### src/rtl/left_shift_seq.sv
// -----------------------------------------------------------------------------
// left_shift_seq
//
// Multi-cycle logical left shifter. An accepted start captures a 32-bit operand
// and a 5-bit shift amount. The operand is then shifted left by at most two bit
// positions per clock. Any 1 bit that is shifted out of the top sets a sticky
// overflow flag. When the shift amount is used up, the block spends one FINISH
// cycle, registers the result and the overflow flag, and pulses done.
//
// Ports
//   clk     in   1   rising-edge clock for all state
//   rst_n   in   1   asynchronous active-low reset
//   start   in   1   request pulse, accepted only while idle
//   a       in  32   operand, captured on an accepted start
//   shamt   in   5   left-shift amount 0..31, captured on an accepted start
//   busy    out  1   high while an operation is in progress (SHIFT or FINISH)
//   done    out  1   one-cycle completion pulse, coincident with a new result
//   result  out 32   registered shifted value, held until the next completion
//   ovf     out  1   registered flag, 1 if any shifted-out bit was 1
//
// Timing: the accepting edge is edge 0. done is high during the cycle that
// follows edge ceil(shamt/2)+2. A start issued during the done cycle is
// accepted, so operations can run back to back.
// -----------------------------------------------------------------------------
module left_shift_seq (
    input  logic        clk,
    input  logic        rst_n,
    input  logic        start,
    input  logic [31:0] a,
    input  logic [4:0]  shamt,
    output logic        busy,
    output logic        done,
    output logic [31:0] result,
    output logic        ovf
);

    typedef enum logic [1:0] {
        IDLE   = 2'd0,
        SHIFT  = 2'd1,
        FINISH = 2'd2
    } state_e;

    state_e      state_q,  state_d;
    logic [4:0]  cnt_q,    cnt_d;     // remaining shift positions
    logic [31:0] work_q,   work_d;    // operand being shifted
    logic        sticky_q, sticky_d;  // OR of every bit shifted out so far
    logic [31:0] result_q, result_d;
    logic        ovf_q,    ovf_d;
    logic        done_q,   done_d;

    // NOTE: every signal written in this block gets a default first. A path
    // that leaves a signal unassigned would infer a latch.
    always_comb begin
        state_d  = state_q;
        cnt_d    = cnt_q;
        work_d   = work_q;
        sticky_d = sticky_q;
        result_d = result_q;
        ovf_d    = ovf_q;
        done_d   = 1'b0;

        unique case (state_q)
            IDLE: begin
                if (start) begin
                    work_d   = a;
                    cnt_d    = shamt;
                    sticky_d = 1'b0;
                    state_d  = SHIFT;
                end
            end

            SHIFT: begin
                if (cnt_q >= 5'd2) begin
                    work_d   = {work_q[29:0], 2'b00};
                    sticky_d = sticky_q | (|work_q[31:30]);
                    cnt_d    = cnt_q - 5'd2;
                end else if (cnt_q == 5'd1) begin
                    work_d   = {work_q[30:0], 1'b0};
                    sticky_d = sticky_q | work_q[31];
                    cnt_d    = 5'd0;
                end else begin
                    // No shift is applied on the exit edge. The count has
                    // reached zero, so move to FINISH.
                    state_d = FINISH;
                end
            end

            FINISH: begin
                // The result is published on the edge that leaves FINISH. done
                // is therefore high during the first IDLE cycle, and a new
                // start can be accepted in that same cycle.
                result_d = work_q;
                ovf_d    = sticky_q;
                done_d   = 1'b1;
                state_d  = IDLE;
            end

            default: state_d = IDLE;
        endcase
    end

    // NOTE: sequential state is updated only with non-blocking assignments, so
    // every register samples the values that were present before the edge.
    always_ff @(posedge clk or negedge rst_n) begin
        if (!rst_n) begin
            state_q  <= IDLE;
            cnt_q    <= 5'd0;
            work_q   <= 32'd0;
            sticky_q <= 1'b0;
            result_q <= 32'd0;
            ovf_q    <= 1'b0;
            done_q   <= 1'b0;
        end else begin
            state_q  <= state_d;
            cnt_q    <= cnt_d;
            work_q   <= work_d;
            sticky_q <= sticky_d;
            result_q <= result_d;
            ovf_q    <= ovf_d;
            done_q   <= done_d;
        end
    end

    assign busy   = (state_q != IDLE);
    assign done   = done_q;
    assign result = result_q;
    assign ovf    = ovf_q;

endmodule

### config.mk
export PLATFORM = asap7
export DESIGN_NAME = left_shift_seq
export DESIGN_NICKNAME = d
export VERILOG_FILES = /design/src/rtl/left_shift_seq.sv
export SDC_FILE = /design/constraint.sdc
export NUM_CORES = 1
export LEC_CHECK = 0
export ABC_AREA = 0
export BUFFER_PORTS_ARGS = -buffer_cell BUFx2_ASAP7_75t_R
export CAP_MARGIN = 20
export CELL_PAD_IN_SITES_DETAIL_PLACEMENT = 1
export CELL_PAD_IN_SITES_GLOBAL_PLACEMENT = 2
export CORE_ASPECT_RATIO = 1.2
export CORE_MARGIN = 1
export CORE_UTILIZATION = 35
export CORNER = TC
export DETAILED_ROUTE_END_ITERATION = 8
export PLACE_DENSITY_LB_ADDON = 0.1
export SKIP_CTS_REPAIR_TIMING = 1
export SLEW_MARGIN = 20
export SYNTH_ARGS = -nofsm -noshare
export SYNTH_HDL_FRONTEND = slang
export SYNTH_SLANG_ARGS = --single-unit
### constraint.sdc
# times in ps, capacitances in fF
create_clock -name clk -period 240 [get_ports clk]
set_input_delay 48 -clock clk [delete_from_list [all_inputs] [get_ports clk]]
set_output_delay 48 -clock clk [all_outputs]
set_load 0.5 [all_outputs]
=== Word-level counts from Yosys, hierarchy flattened ===
Cells that the tools add are included.

* Bits in latches: 0
* Output and inout bits: 35
* Memories kept: 0
* RAM bits: 0
* Bits in read-only memories: 0
* Bits in registers: 74

* Reduce and logical (&&, ||, !) cells: 6
* Mux-type cells: 17
* Equal/unequal tests: 7
* Div/mod/pow operators: 0
* Order comparisons: 1
* Shifts and indexed selects: 0
* Bitwise operators: 2
* $mul: 0
* $add $sub $neg: 1

{| class="wikitable"
|+ Operators with widths
! kind !! count
|-
| 32-bit two-way mux || 3
|-
| 32-bit case mux with 2 select lines || 1
|-
| 5-bit two-way mux || 3
|-
| 5-bit case mux with 2 select lines || 1
|-
| 2-bit two-way mux || 3
|-
| 2-bit != test (second input constant) || 3
|-
| 3-bit AND reduction || 2
|-
| 5-bit by 1-bit == test with 1-bit output (second input constant) || 1
|-
| 5-bit by 2-bit greater-or-equal comparator with 1-bit output (second input constant) || 1
|-
| 5-bit by 2-bit subtractor with 5-bit output (second input constant) || 1
|-
| 1-bit two-way mux || 4
|-
| 2-bit case mux with 2 select lines || 1
|-
| 2-bit nonzero test || 2
|-
| 3-bit != test (second input constant) || 1
|-
| 2-bit by 1-bit == test with 1-bit output (second input constant) || 1
|-
| 2-bit == test (second input constant) || 1
|-
| 2-bit zero test || 1
|-
| 1-bit bitwise OR || 2
|-
| 1-bit case mux with 2 select lines || 1
|-
| 2-bit OR reduction || 1
|}

=== Depth between registers and ports, before layout ===
Gate-level depths: netlist of the first run.

* Depth after elaboration: 4
* Mapped depth: 6
* Mapped depth without buffers: 4

=== Least setup slack after synthesis of the first run ===
OpenSTA, ideal clock, no wires.

* Path kind: register to register
* From: register cnt_q[3]
* To: register work_q[18]
* Data required time: 231.5 ps
* Stages on the path, launching flop included: 6
* Buffers on the path: 1
* Slack: 0.8 ps
* Data arrival time: 230.6 ps
* Cells stage by stage: DFFASRHQNx1 -> AND5x2 -> OR3x1 -> BUFx3 -> OA21x2 -> OA22x2

* Cells in the longest elaborated chain, start to end: 3

{| class="wikitable"
|+ RTL lines
! what !! RTL line !! source
|-
| start, declared || 44 || <nowiki>logic [4:0] cnt_q, cnt_d;</nowiki>
|-
| start signal, assigned || 115 || <nowiki>cnt_q <= cnt_d;</nowiki>
|-
| 5-bit by 2-bit greater-or-equal comparator with 1-bit output or 5-bit by 1-bit == test with 1-bit output (tied branches) || 73, 77 ||
|-
| 3-bit != test (no line) or 32-bit two-way mux (tied branches) || n/a ||
|-
| 3-bit AND reduction (no line) or 32-bit case mux with 2 select lines (tied branches) || n/a ||
|-
| end signal, assigned || 116 || <nowiki>work_q <= work_d;</nowiki>
|-
| end, declared || 45 || <nowiki>logic [31:0] work_q, work_d;</nowiki>
|}

Parallel ways exist; a longest one is shown, timed or not.
A chain may end at the register's enable or synchronous reset.

=== Worst setup path in the final report of the first run ===
* From: register cnt_q[3]
* To: register work_q[23]

The elaborated chain is that of the path after synthesis.

==> results.yml, run 1 <==
run_status:
  status: "finished with violations"
  violations: "setup timing"
detailed_routing:
  ant_nets: 0
  drtIter0Drc: 109
  num_vias: 4349
  drt_wl_total_mm: 1.40
  firstDrtPassIters: 3
  wire_per_inst_um: 2.09
  vias_per_cell: 6.48
  post-route-drc-count: 0
cts:
  clkSlewWorstSetupHoldPaths_ps: 25
  cts.htree.levels: 3
  numClockSinks: 74
  clk_path_buf_depth: 2
  worstSkewPairLatency_ps: 65
  tritoncts: "done"
  numCtsBuffers: 9
  root_buffer: "BUFx4"
sta:
  setup_ws_ps: -4.83
  rsz0062_at_grt: "true"
  maxSlewViolCount: 0
  skew_ps: 5.04
  fmax_mhz: 4080
  fin_crit_ps: 245
  fin_hold_ws_ps: 7.03
  slew_headroom_pct: 54.8
  hold_violations: 0
  finalCritPeriodShare_pct: 102
  setup_viol: 25
  worst_slew_pin_slew_ps: 145
  tns_ps: -42.7
yosys:
  yosysWarningCount: 1
  async_flop_share_pct: 100
  ys_ff_latch: 74
  ys_types: 29
  synth_cells: 403
  yosysSeqAreaShare_pct: 47.7
  ys_dominant_reg_cell: "DFFASRHQNx1"
  synth.cell_area_um2: 58.8
  synth_area_per_cell_um2: 0.146
setup_path:
  required_ps: 298
  reg2reg_to: "work_q[23]"
  reg2regPathDepth: 5
  rrSetupSlack_ps: -5
  cp.arrival_ps: 303
  endpoint_kind: "register"
  path_class: "register to register"
  crit_start: "cnt_q[3]"
  worstSetupStartpointType: "register"
  cp_max_fo: 5
  r2r_start: "cnt_q[3]"
worst_hold_path:
  min_path_type: "primary input to asynchronous set/reset pin"
placed_design:
  dp_cells: 645
  portBuffers: 74
  detailedPlacementHpwl_um: 924
  place.gp.congestion: 0.545
global_routing:
  use_m4_pct: 2.18
  top_usage_layer: "M2"
  grt_pass1_vias: 4309
  grt_usage_pct: 7.64
  overflow: 0
  grt_pass1_wl_mm: 2.16
  grt_max_degree: 75
  gr-usage-m3_pct: 15.3
  grt_util_m2_pct: 17.1
finish:
  fin_util_pct: 44.2
  n_antenna_cell: 0
  fin_nets: 602
  final_cell_mix: "79 x BUFx2, 74 x DFFASRHQNx1, 74 x TIEHIx1"
  drive_gt1_share_pct: 46.0
  stdcell_count: 671
  syn_to_final_growth_pct: 24.4
  final_common_cell: "BUFx2"
flow_run:
  max_cap_viol_count: 0
pwr:
  p_sw_uw: 856
  pwr-share-clk_pct: 11.2
  p_comb_share_pct: 57.9
  peakVddDrop_uv: 6480
  p_leak_nw: 49.7
  power.density_nw_per_um2: 33200
  seqPwrFrac_pct: 30.9
  p_sw_share_pct: 35.3
  power.internal_mw: 1.57
floorplanning:
  ios: 75
  start_util_pct: 35.6
  dieHeight_um: 16.2
  coreArea_um2: 165
  row_count: 52
  die_w_um: 13.8
  die-area_um2: 224
cells by family after synthesis:
group / count (synthesis) / share of synthesized area [%]
AO/OA/AOI/OAI: 142 / 28.2
buffers and inverters: 104 / 11.0
AND/OR/NAND/NOR: 82 / 13.0
flip-flops: 74 / 47.7
other: 1 / 0.0744
through the flow:
| step | cell area, um^2 | setup slack, ps | power [mW] |
|---|---|---|---|
| floorplan | 62.0 | 0.839 | 1.88 |
| global placement | 69.8 | 0.127 | 2.09 |
| detailed placement | 69.8 | -5.35 | 2.11 |
| CTS | 71.7 | -36.9 | 2.38 |
| global route | 73.1 | -10.2 | 2.52 |
| finish | 73.1 | -4.83 | 2.42 |
worst max path at each step:
stage / endpoint
after floorplan: work_q[18]
after global placement: work_q[11]
after detailed placement: work_q[26]
after CTS: busy
after global routing: work_q[23]
final: work_q[23]
registers in the layout, summed over array words and instances, names as in the netlist:
name,cells
work_q,32
result,32
state_q,2
ovf,1
sticky_q,1
done,1
cnt_q,5
metal layers:
layer | wire length (um) | vias to the layer above
M2 | 589 | 2520
M3 | 690 | 162
M7 | 0 | -
M1 | - | 1608
M4 | 68 | 59
M6 | 0 | 0
M5 | 56 | 0
power groups by stage:
stage	Sequential (mW)	Combinational, mW	Clock, mW
floorplan	0.757	1.12	0
global placement	0.760	1.33	0
detailed placement	0.763	1.34	0
CTS	0.752	1.35	0.278
global route	0.759	1.48	0.289
finish	0.749	1.40	0.273
layout make-up:
type | instances | area, um^2
well taps | 104 | 3.03
repair buffers | 105 | 9.19
inverters | 74 | 3.34
flip-flops and latches | 74 | 28.1
fillers | 1089 | 92.2
clock buffers | 16 | 1.92
tie cells | 74 | 3.24
multi-input cells | 224 | 24.3
critical path, stage by stage (launching register included):
cell and delay, ps:
DFFASRHQNx1 70, AND5x2 42, OR3x2 50, BUFx3 29
OA21x2 19, OA22x2 26
synthesized netlist by cell type, drive strengths merged (3+ instances only):
| library cell | instances | area [um^2] |
|---|---|---|
| AND2 | 3 | 0.262 |
| AND4 | 3 | 0.306 |
| AO21 | 3 | 0.262 |
| AO22 | 3 | 0.408 |
| BUF | 30 | 3.15 |
| DFFASRHQN | 74 | 28.1 |
| INV | 74 | 3.30 |
| NAND2 | 39 | 3.41 |
| OA21 | 67 | 6.84 |
| OA211 | 32 | 3.73 |
| OA22 | 28 | 4.08 |
| OR3 | 32 | 2.80 |
Power figures use the tool's default switching activity.
==> run 2: changes to the inputs <==
Settings changed: ABC_AREA 0 to 1.
==> run 2 against run 1 <==
Against the previous run: the flow still finishes with violations (setup timing); total power rose by 23%; core utilization rose by 1.1 points; clock-buffer cell count did not move; worst hold slack got worse by 2.4 ps; synthesized cell count rose by 18%; design area rose by 15%; critical endpoint is now work_q[10]; highest routed layer unchanged.
==> results.yml, run 2 <==
cts:
  tritoncts: "done"
  numCtsBuffers: 9
  clk_path_buf_depth: 2
  worstSkewPairLatency_ps: 64
  cts.htree.levels: 3
  numClockSinks: 74
  clkSlewWorstSetupHoldPaths_ps: 23
  root_buffer: "BUFx4"
pwr:
  p_leak_nw: 58.9
  seqPwrFrac_pct: 23.1
  peakVddDrop_uv: 8270
  p_sw_share_pct: 46.4
  power.density_nw_per_um2: 35500
  power.internal_mw: 1.60
  p_comb_share_pct: 67.6
  pwr-share-clk_pct: 9.3
  p_sw_mw: 1.39
yosys:
  yosysWarningCount: 1
  ys_ff_latch: 74
  ys_dominant_reg_cell: "DFFASRHQNx1"
  yosys-top-cells-area: "DFFASRHQNx1 42%, AOI21x1 11%, NAND3x1 8.2%"
  synth_area_per_cell_um2: 0.139
  synthTopCellsByCount: "74 x DFFASRHQNx1, 74 x INVx1, 63 x AOI21x1"
  synth_top_area_share_pct: 42.3
  synth_top_area_cell: "DFFASRHQNx1"
  ys_types: 24
  synth_cells: 476
  async_flop_share_pct: 100
  synth.cell_area_um2: 66.3
  yosysSeqAreaShare_pct: 42.3
run_status:
  violations: "setup timing"
  status: "finished with violations"
placed_design:
  place.gp.congestion: 0.530
  placed_area_um2: 78.6
  portBuffers: 74
  dp_cells: 726
  detailedPlacementHpwl_mm: 1.01
  post-place-ws_ps: -21.6
sta:
  rsz0062_at_grt: "true"
  setup_ws_ps: -19.2
  maxSlewViolCount: 0
  fmax_mhz: 3860
  worst_slew_pin_slew_ps: 149
  skew_ps: 4.16
  fin_crit_ps: 259
  setup_viol: 41
  finalCritPeriodShare_pct: 108
  slew_headroom_pct: 53.3
  hold_violations: 0
floorplanning:
  ios: 75
  start_util_pct: 35.6
  coreArea_um2: 186
  die_w_um: 14.6
  dieHeight_um: 17.1
  row_count: 55
  die-area_um2: 249
detailed_routing:
  drt_wl_total_mm: 1.59
  ant_nets: 0
  post-route-drc-count: 0
  wire_per_inst_um: 2.08
  num_vias: 4745
  firstDrtPassIters: 3
  drtIter0Drc: 99
  vias_per_cell: 6.19
setup_path:
  endpoint_kind: "register"
  crit_family: "flip-flops"
  worstSetupStartpointType: "register"
  worst-path-stages: 7
  path_cells: "INVx2 > NOR2x2 > OAI21x1 > NAND2x2 > BUFx6f > INVx8 > OAI21x1"
  rrSetupSlack_ps: -19
  cp.arrival_ps: 305
  cpPeakStageDelay_ps: 86
  cp_num_buf_inv: 3
  critPathSlowestCell: "DFFASRHQNx1"
  required_ps: 285
  cpMostUsedCell: "OAI21x1"
  reg2regPathDepth: 7
  cp_max_fo: 6
  path_class: "register to register"
finish:
  seqCellArea_um2: 28.1
  drive_gt1_share_pct: 28.8
  final_cell_mix: "76 x BUFx2, 74 x DFFASRHQNx1, 74 x TIEHIx1"
  nFillCells: 1234
  fin_util_pct: 45.4
  postLayoutCellArea_um2: 84.4
  multiInputGateArea_um2: 31.9
  stdcell_count: 766
  final_common_cell: "BUFx2"
  n_antenna_cell: 0
  syn_to_final_growth_pct: 27.4
  fin_nets: 691
flow_run:
  max_cap_viol_count: 0
global_routing:
  overflow: 0
  grt_usage_pct: 7.56
  grt_max_degree: 75
  grt_pass1_wl_mm: 2.37
  grt_pass1_vias: 4798
worst_hold_path:
  min_path_type: "primary input to register"
  hold_path_depth: 3
## run 2: layout make-up
class | instances | share of cell area [%]
inverter | 77 | 4.18
sequential | 74 | 33.2
tap | 110 | 3.80
timing repair inverter | 6 | 0.898
multi-input combinational | 291 | 37.8
timing repair buffer | 118 | 13.9
clock buffer | 16 | 2.37
tie | 74 | 3.84
## run 2: power by group through the flow
stage               sequential (mW)  clock (mW)  combinational (mW)
floorplan                     0.692           0                1.48
global placement              0.699           0                1.75
detailed placement            0.703           0                1.77
CTS                           0.693       0.283                1.77
global route                  0.702       0.295                2.13
finish                        0.691       0.280                2.02
## run 2: layer usage
layer | track usage (%) | share of wire [%] | wire length (um) | up-vias
M7 | 0 | 0 | 0 | -
M6 | 0 | 0 | 0 | 0
M5 | 2.77 | 3.6 | 58 | 0
M4 | 1.66 | 4.5 | 71 | 56
M3 | 16.4 | 53 | 843 | 168
M2 | 15.8 | 39 | 618 | 2716
M1 | - | - | - | 1805
## run 2: through the flow
step                      power, mW  hold WS, ps  setup TNS, ps
final                          2.99         4.59           -566
after floorplan                2.17         26.8           -761
after global routing           3.12         1.29           -960
after detailed placement       2.47         67.2           -686
after CTS                      2.75        -1.27           -677
after global placement         2.45         67.8           -324
## run 2: cells by family after synthesis
logic type      count (synthesis)  share of synthesized area [%]
compound gates                170                           27.3
simple gates                  120                           20.2
buf+inv                       110                           9.86
flops                          74                           42.3
xor+xnor                        1                          0.242
other cells                     1                         0.0660
## run 2: worst paths after layout
path	startpoint	to
setup / recovery	state_q[1]	work_q[10]
hold / removal	shamt[0]	cnt_q[0]
max in group asynchronous	rst_n	result[23]
hold reg to reg	cnt_q[0]	cnt_q[0]
min in group asynchronous	rst_n	result[14]
setup reg to reg	state_q[1]	work_q[10]
## run 2: worst register-to-register path: cells and delay by family, from the launching register on
kind            cells  stage delay, ps
compound gates      2              40
flops               1              86
buf+inv             3              62
simple gates        2              53
==> run 3: changes to the inputs <==
--- a/config.mk
+++ b/config.mk
@@ -12,5 +12,4 @@
 export CELL_PAD_IN_SITES_GLOBAL_PLACEMENT = 2
 export CORE_ASPECT_RATIO = 1.2
-export CORE_MARGIN = 1
 export CORE_UTILIZATION = 35
 export CORNER = TC
@@ -18,5 +17,5 @@
 export PLACE_DENSITY_LB_ADDON = 0.1
 export SKIP_CTS_REPAIR_TIMING = 1
-export SLEW_MARGIN = 20
+export SLEW_MARGIN = 15
 export SYNTH_ARGS = -nofsm -noshare
 export SYNTH_HDL_FRONTEND = slang
==> constraint.sdc (replaced) <==
# times in ps, capacitances in fF
create_clock -name clk -period 240 [get_ports clk]
set_input_delay 12 -clock clk [delete_from_list [all_inputs] [get_ports clk]]
set_output_delay 12 -clock clk [all_outputs]
set_load 0.5 [all_outputs]
==> run 3 against run 2 <==
Against the previous run: the flow finishes with violations (hold timing, setup timing); global-route usage unchanged; worst hold slack got worse by 6.4 ps; sequential power barely moved; die area is the same; clock skew fell by 0.14 ps; first-iteration DRC count shrank 6.1%; sequential share of layout area shrank 2.0 points; maximum frequency shrank 5.1%; critical path depth is 1 lower; clock-buffer cell count did not move; highest routed layer unchanged.
==> results.yml, run 3 (synthesis gave the netlist of run 2 again) <==
detailed_routing:
  drtIter0Drc: 93
  m2_length_um: 616
  m4_length_um: 83
  post-route-drc-count: 0
  vias_per_cell: 5.99
  num_vias: 5012
  wl_m3_um: 847
  drt_wl_total_mm: 1.59
  firstDrtPassIters: 2
  wire_per_inst_um: 1.90
  ant_nets: 0
sta:
  tns_ps: -634
  setup_ws_ps: -33.2
  setup_viol: 39
  fmax_mhz: 3660
  hold_violations: 3
  fin_crit_ps: 273
  maxSlewViolCount: 0
  finalCritPeriodShare_pct: 114
  rsz0062_at_grt: "true"
  skew_ps: 4.02
  worst_slew_pin_slew_ps: 171
  fin_hold_ws_ps: -1.79
  slew_headroom_pct: 46.5
finish:
  syn_to_final_growth_pct: 35.5
  nFillCells: 1301
  final_cell_mix: "151 x BUFx2, 74 x INVx1, 74 x DFFASRHQNx1, 74 x TIEHIx1, 63 x AOI21x1"
  drive_gt1_share_pct: 35.9
  seqCellArea_um2: 28.1
  multiInputGateArea_um2: 32.3
  fin_nets: 762
  final_common_cell: "BUFx2"
  stdcell_count: 837
  n_antenna_cell: 0
global_routing:
  gr-usage-m3_pct: 16.4
  grt_pass1_wl_mm: 2.37
  use_m4_pct: 1.66
  grt_pass1_vias: 4798
  grt_util_m2_pct: 15.8
  top_usage_layer: "M3"
  grt_max_degree: 75
  overflow: 0
  grt_usage_pct: 7.56
floorplanning:
  row_count: 55
  die-area_um2: 249
  ios: 75
  coreArea_um2: 186
  dieHeight_um: 17.1
  start_util_pct: 35.6
  die_w_um: 14.6
pwr:
  peakVddDrop_uv: 8800
  power.internal_mw: 1.60
  p_sw_share_pct: 46.5
  p_leak_nw: 63.8
  power.density_nw_per_um2: 33300
  p_comb_share_pct: 67.6
  pwr-share-clk_pct: 9.3
  seqPwrFrac_pct: 23.1
  p_sw_mw: 1.39
setup_path:
  crit_family: "flip-flops"
  cpPeakStageDelay_ps: 88
  endpoint_kind: "register"
  cp_max_fo: 48
  cp.arrival_ps: 318
  rrSetupSlack_ps: -33
  cp_num_buf_inv: 2
  path_cells: "NAND2x2 > BUFx6f > BUFx24 > AND2x2 > AOI21x1 > OAI21x1"
  required_ps: 285
  path_class: "register to register"
  worstSetupStartpointType: "register"
  critPathSlowestCell: "DFFASRHQNx1"
flow_run:
  max_cap_viol_count: 0
cts:
  clkSlewWorstSetupHoldPaths_ps: 24
  clk_path_buf_depth: 2
  worstSkewPairLatency_ps: 64
  numCtsBuffers: 9
  cts.htree.levels: 3
  tritoncts: "done"
  numClockSinks: 74
  root_buffer: "BUFx4"
placed_design:
  place.gp.congestion: 0.530
  post-place-ws_ps: -21.6
  dp_cells: 726
  portBuffers: 74
  detailedPlacementHpwl_mm: 1.01
run_status:
  status: "finished with violations"
  violations: "hold timing, setup timing"
worst_hold_path:
  min_path_type: "primary input to asynchronous set/reset pin"
==> run 3: cell types whose count changed in the layout (fill, tap and decap cells not counted), sizes merged <==
cell,before,now
BUF,134,206
INV,83,82
==> run 3: routing by layer <==
layer	part of all wire, %	vias to the layer above
M1	-	1944
M2	39	2816
M3	53	197
M4	5.2	55
M5	2.9	0
M6	0	0
M7	0	-
==> run 3: worst register-to-register path: stages, from the launching register on <==
cell,delay (ps)
DFFASRHQNx1,88
NAND2x2,35
BUFx6f,24
BUFx24,28
AND2x2,56
AOI21x1,11
OAI21x1,14
==> run 3: path summary, 6_finish.rpt <==
path	start	depth (start not counted)	endpoint
max in group asynchronous	rst_n	4	result[23]
setup / recovery	state_q[1]	6	work_q[17]
min in group clk	shamt[3]	5	cnt_q[3]
setup reg to reg	state_q[1]	6	work_q[17]
hold reg to reg	cnt_q[0]	1	cnt_q[0]
hold / removal	rst_n	4	result[12]
==> run 3: area by class of cell <==
type / count / area share, %
repair buffers: 190 / 18.8
tie cells: 74 / 3.60
inverters: 77 / 3.90
clock buffers: 16 / 2.22
well taps: 110 / 3.57
flip-flops and latches: 74 / 31.2
multi-input cells: 291 / 36.0
repair inverters: 5 / 0.666
==> run 3: stage by stage <==
step                      total power [mW]  util, %  instance area (um^2)
final                                 2.99     48.3                  89.8
after global routing                  3.13     48.3                  89.8
after CTS                             2.75     43.3                  80.6
after detailed placement              2.47     42.3                  78.6
after global placement                2.45     42.3                  78.6
after floorplan                       2.17        -                  69.5
==> run 3: power groups by stage <==
stage	registers [mW]	logic [mW]	clock network, mW
after floorplan	0.692	1.48	0
after global placement	0.699	1.75	0
after detailed placement	0.703	1.77	0
after CTS	0.693	1.77	0.283
after global routing	0.702	2.13	0.295
final	0.691	2.02	0.280
